--- src/rtl/fft_pkg.sv ---
// Shared constants, complex/twiddle types and saturation helpers for the R2SDF FFT stage.
// FFT_ROUND_EN selects round-half-up; otherwise shifts truncate toward -inf.
package fft_pkg;

  localparam int N       = 16;
  localparam int DW      = 17;
  localparam int TW      = 16;
  localparam int TW_FRAC = 14;
  localparam int HALF    = N / 2;
  localparam int CW      = $clog2(N);
  localparam int AW      = DW + TW + 1;

  typedef struct packed {
    logic signed [DW-1:0] re;
    logic signed [DW-1:0] im;
  } cplx_t;

  typedef struct packed {
    logic signed [TW-1:0] wr;
    logic signed [TW-1:0] wi;
  } twiddle_t;

  typedef enum logic {
    PHASE_FILL = 1'b0,
    PHASE_BFLY = 1'b1
  } phase_t;

`ifdef FFT_ROUND_EN
  localparam bit ROUND_EN = 1'b1;
`else
  localparam bit ROUND_EN = 1'b0;
`endif

  localparam logic signed [AW-1:0] HALF_RND = ROUND_EN ? AW'(1) : '0;
  localparam logic signed [AW-1:0] MUL_RND  = ROUND_EN ? (AW'(1) <<< (TW_FRAC - 1)) : '0;

  localparam logic signed [AW-1:0] SAT_MAX = AW'((1 << (DW - 1)) - 1);
  localparam logic signed [AW-1:0] SAT_MIN = AW'(-(1 << (DW - 1)));

  // W16^n = e^(-j2*pi*n/16) in Q1.14
  localparam twiddle_t TWIDDLE_ROM [0:HALF-1] = '{
    '{ 16'sd16384,  16'sd0     },
    '{ 16'sd15137, -16'sd6270  },
    '{ 16'sd11585, -16'sd11585 },
    '{ 16'sd6270,  -16'sd15137 },
    '{ 16'sd0,     -16'sd16384 },
    '{-16'sd6270,  -16'sd15137 },
    '{-16'sd11585, -16'sd11585 },
    '{-16'sd15137, -16'sd6270  }
  };

  function automatic logic signed [DW-1:0] sat_dw(input logic signed [AW-1:0] v);
    if (v > SAT_MAX) return SAT_MAX[DW-1:0];
    if (v < SAT_MIN) return SAT_MIN[DW-1:0];
    return v[DW-1:0];
  endfunction

  function automatic logic signed [DW-1:0] half_sat(input logic signed [AW-1:0] v);
    logic signed [AW-1:0] r;
    r = (v + HALF_RND) >>> 1;
    return sat_dw(r);
  endfunction

endpackage

--- src/rtl/cplx_twiddle_mul.sv ---
// Combinational complex multiply by a Q1.14 twiddle, rescale and saturate to DW bits.
// FFT_ROUND_EN (via fft_pkg) adds half an LSB before the >>14.
module cplx_twiddle_mul
  import fft_pkg::*;
(
  input  cplx_t    a,
  input  twiddle_t w,
  output cplx_t    y
);

  logic signed [AW-1:0] re_acc;
  logic signed [AW-1:0] im_acc;
  logic signed [AW-1:0] re_sh;
  logic signed [AW-1:0] im_sh;

  always_comb begin
    re_acc = AW'($signed(a.re)) * AW'($signed(w.wr)) - AW'($signed(a.im)) * AW'($signed(w.wi));
    im_acc = AW'($signed(a.re)) * AW'($signed(w.wi)) + AW'($signed(a.im)) * AW'($signed(w.wr));
    re_sh  = (re_acc + MUL_RND) >>> TW_FRAC;
    im_sh  = (im_acc + MUL_RND) >>> TW_FRAC;
    y.re   = sat_dw(re_sh);
    y.im   = sat_dw(im_sh);
  end

endmodule

--- src/rtl/fft16_sdf_stage.sv ---
// First radix-2 SDF stage of a 16-point DIF FFT: halved butterfly, 8-deep feedback line, twiddle.
// FFT_ROUND_EN (via fft_pkg) switches all rescaling from truncation to round-half-up.
module fft16_sdf_stage
  import fft_pkg::*;
(
  input  logic            clk,
  input  logic            rst_n,
  input  logic [2*DW-1:0] data_in,
  output logic [2*DW-1:0] data_out
);

  logic [CW-1:0] cnt;
  cplx_t         dline [0:HALF-1];
  cplx_t         x;
  cplx_t         head;
  cplx_t         sum_half;
  cplx_t         diff_half;
  cplx_t         twid_out;
  twiddle_t      w;
  phase_t        phase;

  assign x     = data_in;
  assign head  = dline[HALF-1];
  assign phase = phase_t'(cnt[CW-1]);
  assign w     = TWIDDLE_ROM[cnt[CW-2:0]];

  always_comb begin
    sum_half.re  = half_sat(AW'($signed(head.re)) + AW'($signed(x.re)));
    sum_half.im  = half_sat(AW'($signed(head.im)) + AW'($signed(x.im)));
    diff_half.re = half_sat(AW'($signed(head.re)) - AW'($signed(x.re)));
    diff_half.im = half_sat(AW'($signed(head.im)) - AW'($signed(x.im)));
  end

  // In the fill phase the line head is the previous frame's difference for index cnt
  cplx_twiddle_mul u_twiddle (
    .a (head),
    .w (w),
    .y (twid_out)
  );

  always_ff @(posedge clk) begin
    if (!rst_n) begin
      cnt      <= '0;
      data_out <= '0;
      for (int i = 0; i < HALF; i++) dline[i] <= '0;
    end else begin
      cnt      <= cnt + CW'(1);
      dline[0] <= (phase == PHASE_BFLY) ? diff_half : x;
      for (int i = 1; i < HALF; i++) dline[i] <= dline[i-1];
      data_out <= (phase == PHASE_BFLY) ? sum_half : twid_out;
    end
  end

endmodule

--- config.mk ---
export PLATFORM = ihp-sg13g2
export DESIGN_NAME = fft16_sdf_stage
export DESIGN_NICKNAME = d
export VERILOG_FILES = /design/src/rtl/fft_pkg.sv /design/src/rtl/cplx_twiddle_mul.sv /design/src/rtl/fft16_sdf_stage.sv
export SDC_FILE = /design/constraint.sdc
export NUM_CORES = 2
export LEC_CHECK = 0
export ABC_AREA = 1
export BUFFER_PORTS_ARGS = -buffer_cell sg13g2_buf_2
export CAP_MARGIN = 20
export CORE_ASPECT_RATIO = 1.1
export CORE_MARGIN = 24
export CORE_UTILIZATION = 52
export CTS_CLUSTER_SIZE = 8
export DETAILED_ROUTE_END_ITERATION = 10
export GPL_TIMING_DRIVEN = 0
export PLACE_DENSITY = 0.78
export SLEW_MARGIN = 20
export SYNTH_ARGS = -nofsm -noshare
export SYNTH_HDL_FRONTEND = slang
export SYNTH_SLANG_ARGS = --single-unit
--- constraint.sdc ---
create_clock -name clk -period 7.3 [get_ports clk]
set_input_delay 1.46 -clock clk [delete_from_list [all_inputs] [get_ports clk]]
set_output_delay 1.46 -clock clk [all_outputs]
set_load 0.02 [all_outputs]
-- After elaboration in Yosys (flattened, before gate mapping)
Memories as Yosys holds them, arrays and structs flattened.
Index checks and enable logic that the tools add are counted.
- register bits: 38
- bits in latches: 0
- RAM bits: 272
- bits in read-only memories: 256
- input bits: 36
- output and inout bits: 34
- logic and storage cells: 93
- memories: 2
- add/sub/neg operators: 7
- multiply operators: 4
- divide/modulo/power cells: 0
- order comparisons: 13
- equal/unequal tests: 0
- shift-type cells: 0
- muxes and demuxes: 56
- bitwise gates (word level): 9
- reduce and logical (&&, ||, !) cells: 0
- memory list (name ; words ; bits a word ; rd ports ; clocked after Yosys merged registers in ; wr ports ; RTL line ; text):
    dline ; 8 ; 34 ; 8 ; 0 ; 8 ; fft16_sdf_stage.sv:13 ; cplx_t dline [0:HALF-1];
    (name not given) ; 8 ; 32 ; 1 ; 0 ; 0 ; fft16_sdf_stage.sv:25 ; assign w = TWIDDLE_ROM[cnt[CW-2:0]];
- operators by type and width (operator ; number):
    17-bit two-way mux ; 24
    34-bit two-way mux ; 10
    17-bit by 16-bit multiplier with 33-bit output ; 4
    17-bit greater-than comparator (second input constant) ; 4
    17-bit less-than comparator (second input constant) ; 4
    32-bit two-way mux ; 2
    20-bit by 17-bit greater-than comparator with 1-bit output (second input constant) ; 2
    20-bit by 17-bit less-than comparator with 1-bit output (second input constant) ; 2
    17-bit by 17-bit adder with 18-bit output ; 2
    17-bit by 17-bit subtractor with 18-bit output ; 2
    33-bit by 33-bit adder with 34-bit output ; 1
    33-bit by 33-bit subtractor with 34-bit output ; 1
    1-bit two-way mux ; 20
    1-bit bitwise OR ; 8
    4-bit by 1-bit adder with 4-bit output (second input constant) ; 1
    4-bit greater-or-equal comparator (second input constant) ; 1
    3-bit inverter with 4-bit output ; 1

-- Logic depth before layout (Yosys ltp)
- word-level depth: 12
- gate-level depth with buffers: 70
- gate-level depth less buffers: 62

-- By module
A second synthesis with hierarchy kept.
- cell total of the unflattened synthesis: 10415
- area, all modules: 116117.0 sq um
- modules (own cells, without submodules) (module ; instances ; cells each ; area an instance (sq um) ; seq. area each (sq um)):
    cplx_twiddle_mul ; 1 ; 9017 ; 92264.8 ; 0.0
    fft16_sdf_stage ; 1 ; 1398 ; 23852.1 ; 15186.5

-- Worst setup path before layout
No wires, ideal clock.
- kind: flip-flop to flip-flop
- start point: register cnt[2]
- end point: register data_out[20]
- arrival time: 4.488 ns
- required time: 7.179 ns
- slack: 2.691 ns
- stages on the path, launching flop included: 50
- period minus slack after synthesis: 4.609 ns
- cell sequence: dfrbpq_1 -> buf_16 -> inv_8 -> buf_8 -> nand3_1 -> buf_2 -> nand2_2 -> buf_8 -> buf_16 -> buf_16 -> buf_16 -> buf_16 -> nand2_1 -> xnor2_1 -> xnor2_1 -> xnor2_1 -> xor2_1 -> xor2_1 -> [14 not listed] -> nand2_2 -> nand2_2 -> nand3_1 -> buf_4 -> nand2_2 -> nand3_1 -> buf_4 -> nand2_2 -> nand3_1 -> nand3_1 -> nand2_2 -> nand3_1 -> nand3_1 -> buf_8 -> nand2_2 -> buf_8 -> a21oi_2 -> nor2_2
- cells in the longest elaborated chain, start to end: 12
- elaborated cells on any way between the ends: 16
- those cells by class: add/sub (1); mul (2); order compare (2); mux (9); bitwise (1); memory (1)
- ends and longest elaborated chain (element ; RTL line ; text):
    start, declared ; fft16_sdf_stage.sv:12 ; logic [CW-1:0] cnt;
    start signal, assigned ; fft16_sdf_stage.sv:47 ; cnt <= cnt + CW'(1);
    3-bit inverter with 4-bit output (implied by the code) * ; fft16_sdf_stage.sv:25 ;
    memory 8 x 32 bit * ; - ;
    32-bit two-way mux (implied by the code) * (2 in a row) ; fft16_sdf_stage.sv:25 ;
    17-bit by 16-bit multiplier with 33-bit output ; cplx_twiddle_mul.sv:17 ; re_acc = AW'($signed(a.re)) * AW'($signed(w.wr)) - AW'($signed(a.im)) * AW'($signed(w.wi));
    33-bit by 33-bit subtractor with 34-bit output * ; cplx_twiddle_mul.sv:17 ;
    20-bit by 17-bit less-than comparator with 1-bit output ; fft_pkg.sv:54 ; if (v < SAT_MIN) return SAT_MIN[DW-1:0];
    1-bit two-way mux (2 in a row) ; fft_pkg.sv:54 ;
    17-bit two-way mux ; fft_pkg.sv:55 ; return v[DW-1:0];
    17-bit two-way mux * ; fft_pkg.sv:54 ;
    34-bit two-way mux * ; fft16_sdf_stage.sv:50 ; data_out <= (phase == PHASE_BFLY) ? sum_half : twid_out;
    end signal, assigned ; fft16_sdf_stage.sv:50 ;
    end, declared ; fft16_sdf_stage.sv:9 ; output logic [2*DW-1:0] data_out
Mark *: on every way between the ends. The rest lies on a longest branch, timed or not. The select of a mux whose other input is x is not followed.
A chain may end at the register's enable or synchronous reset.

-- Final worst setup path
- start point: register cnt[2]
- end point: register data_out[25]
Same word-level chain as after synthesis.

==> run summary <==
Worst r2r path cells -> 54
Vias in the first global route -> 55300
Mean Syn Cell Area -> 11.0 um2
CP Class -> flip-flop to flip-flop
Tightest Hold Check Type -> flip-flop to flip-flop
Clock root cell -> buf_16
Crit path top cell by count -> nand2_2
Worst-Skew Late Latency -> 0.27 ns
Post-route ant nets -> 0
CP arrival -> 7.13 ns
First-pass GRT wire length -> 422000 um
DP Wirelength -> 261000 um
Via Count -> 60900
Compound-Gate Fraction of Synth Area -> 0.134
Rel. slew slack -> 0.738
Min cycle time layout -> 7.02 ns
DR DRC count -> 0
Largest fanout on the critical path -> 8
CTS max path bufs -> 3
Multiplexer share of the synthesized area -> 0.000179
Worst-Margin Slew -> 0.658 ns
Initial Utilization -> 0.527
Failing checks -> max-fanout violations
Status -> finished, violations left
Clock sink count -> 310
Worst EP required -> 7.41 ns
Max-fanout violation count -> 1
Starting DRC count in detailed routing -> 5481
FF+latch count, synth -> 310
Die area -> 240000 um2
Post-synthesis xor/xnor area fraction -> 0.276
Share of layout cells above drive strength 1 -> 0.0729
Endpoint class of the critical path -> flip-flop
Final instance area -> 108000 um2
Global placement routability congestion -> 0.675
Antenna violations before repair -> 8
Max IR drop VDD -> 11.5 mV
Hold Path Depth -> 2
Tap cells -> 0
Fin crit share -> 0.962
Largest family of logic cells by synthesized area -> simple AND/OR/NAND/NOR gates
Clock buffer count from CTS -> 48
Gr ovfl total -> 0
Metal3 routed WL -> 119000 um
Fin util -> 0.563
Warnings, synthesis -> 1
Filler cells -> 11400
Setup crit start kind -> flip-flop
Routed WL per cell -> 30.3 um
CTS tree -> built
I/O pin count -> 70
Final Skew -> 0.0154 ns
Final Max Tran Viols -> 0
Synth-to-layout area growth -> 6.74%
Placement Cell Area -> 106000 um2
Largest net degree at the start of global routing -> 9
Leakage -> 5.74 uW
Mapped Area -> 102000 um2
Fin nets -> 9921
Mapped Cells -> 9242
Chip height -> 511 um
Wirelength, routed -> 300000 um
Crit path buf inv count -> 18
Worst Setup SP -> cnt[2]
Hold_sp -> dline[1][6]
Metal4 wire len -> 54000 um
Worst R2R Start -> cnt[2]
FF-to-FF End -> data_out[25]
Sequential area share after synthesis -> 0.150
Total track usage -> 0.155
1st-pass router iterations -> 5
Chip Width -> 469 um
Total power -> 9620 uW
Hold path endpoint -> dline[1][40]
Slowest cell delay on critical path -> 0.29 ns
Final hold violations -> 0
H-tree depth -> 3
Clk slew on worst S/H paths -> 0.02 ns
Slowest CP cell -> inv_1
Reg2reg setup slack -> 0.28 ns
Max Cap Viol -> 0
Port Buffers -> 41
FMAX -> 0.142 GHz
Core area -> 193000 um2
RSZ-0062 raised after global routing -> false
Hold Buf Count CTS -> 0
Via density -> 6.15
Most frequent cells in the layout -> nand2_1 (1660), xnor2_1 (1124), inv_1 (1102)
Setup violators final -> 0
CP top delay family -> simple AND/OR/NAND/NOR gates
FP Rows -> 121
Commonest non-fill, non-tap cell in the layout -> nand2_1
WL Metal2 -> 120000 um
Yosys cell types -> 39
Final hold slack -> 0.247 ns
Simple logic cell fraction of the synthesized area -> 0.318
Power per cell area -> 88.7 nW/um2
per-layer routing:
metal | GRT usage | up-vias | part of all wire
Metal5 | 0.00765 | - | 0.025
Metal4 | 0.0623 | 567 | 0.18
Metal3 | 0.231 | 4032 | 0.40
Metal2 | 0.334 | 26700 | 0.40
Metal1 | - | 29600 | -
cells by family after synthesis:
family,Yosys count
multiplexers,1
XOR/XNOR,1928
buffers and inverters,1624
flip-flops,310
other,1
AND/OR/NAND/NOR,4003
AO/OA/AOI/OAI,1375
stage by stage:
stage / setup TNS [ns] / std cells / setup WS (ns)
2_1_floorplan: 0 / 9551 / 2.69
3_3_place_gp: 0 / 9592 / 0.980
3_5_place_dp: -9.53 / 9818 / -0.726
4_1_cts: 0 / 9870 / 0.0112
5_1_grt: 0 / 9893 / 0.000877
6_report: 0 / 9893 / 0.279
registers in the layout, indices dropped and copies added (netlist names):
signal / cells
data_out: 34
dline: 272
cnt: 4
cell usage after synthesis (all sizes together):
master / number / area share
nand4: 3 / 0.00032
nand2b: 203 / 0.019
inv: 1156 / 0.064
a221oi: 3 / 0.00043
nand2: 1829 / 0.14
nand3: 448 / 0.040
nor2b: 279 / 0.025
dfrbpq: 310 / 0.15
mux2: 1 / 0.00018
xnor2: 1124 / 0.16
a21oi: 687 / 0.062
nor3: 18 / 0.0017
or2: 11 / 0.0010
xor2: 804 / 0.11
nor4: 2 / 0.00021
nand3b: 24 / 0.0030
o21ai: 366 / 0.033
a22oi: 77 / 0.0082
nor2: 963 / 0.071
tiehi: 1 / 0.000071
buf: 468 / 0.059
a21o: 242 / 0.030
and3: 3 / 0.00038
and2: 220 / 0.020
area by class of cell:
cell class	instances	area [um2]	share of cell area
Antenna cell	8	43.5	0.000402
Timing Repair Buffer	284	2270	0.0209
Buffer	468	5950	0.0549
Tie cell	310	2250	0.0208
Clock buffer	49	2220	0.0205
Clock inverter	1	7.26	0.0000670
Multi-Input combinational cell	7307	74000	0.682
Sequential cell	310	15200	0.140
Inverter	1156	6480	0.0598
what timing repair did:
action,4_1_cts,5_1_grt
setup buffers,2,15
cloned,0,0
pin swaps,1,17
endpoints found under the setup margin,30,33
resized for setup,14,36
report_power, final:
group          total (uW)  switching, uW  internal [uW]
clock                1480            499            977
sequential           2510           18.8           2490
combinational        5620           3380           2240
total                9620           3890           5720
worst max-delay path by stage:
stage               cells past startpoint  slack [ns]      endpoint
global route                           54      0.0009  data_out[15]
global placement                       37        0.98  data_out[15]
detailed placement                     57       -0.73  data_out[15]
finish                                 54        0.28  data_out[25]
floorplan                              49        2.69  data_out[20]
CTS                                    64        0.01   data_out[3]
worst register-to-register path: cells and delay by family (launching register included):
family | cells | stage delay [ns]
AO/OA/AOI/OAI | 3 | 0.33
XOR/XNOR | 8 | 1.45
buffers and inverters | 18 | 2.34
flip-flops | 1 | 0.20
AND/OR/NAND/NOR | 25 | 2.51
(Power assumes the default switching activity.)
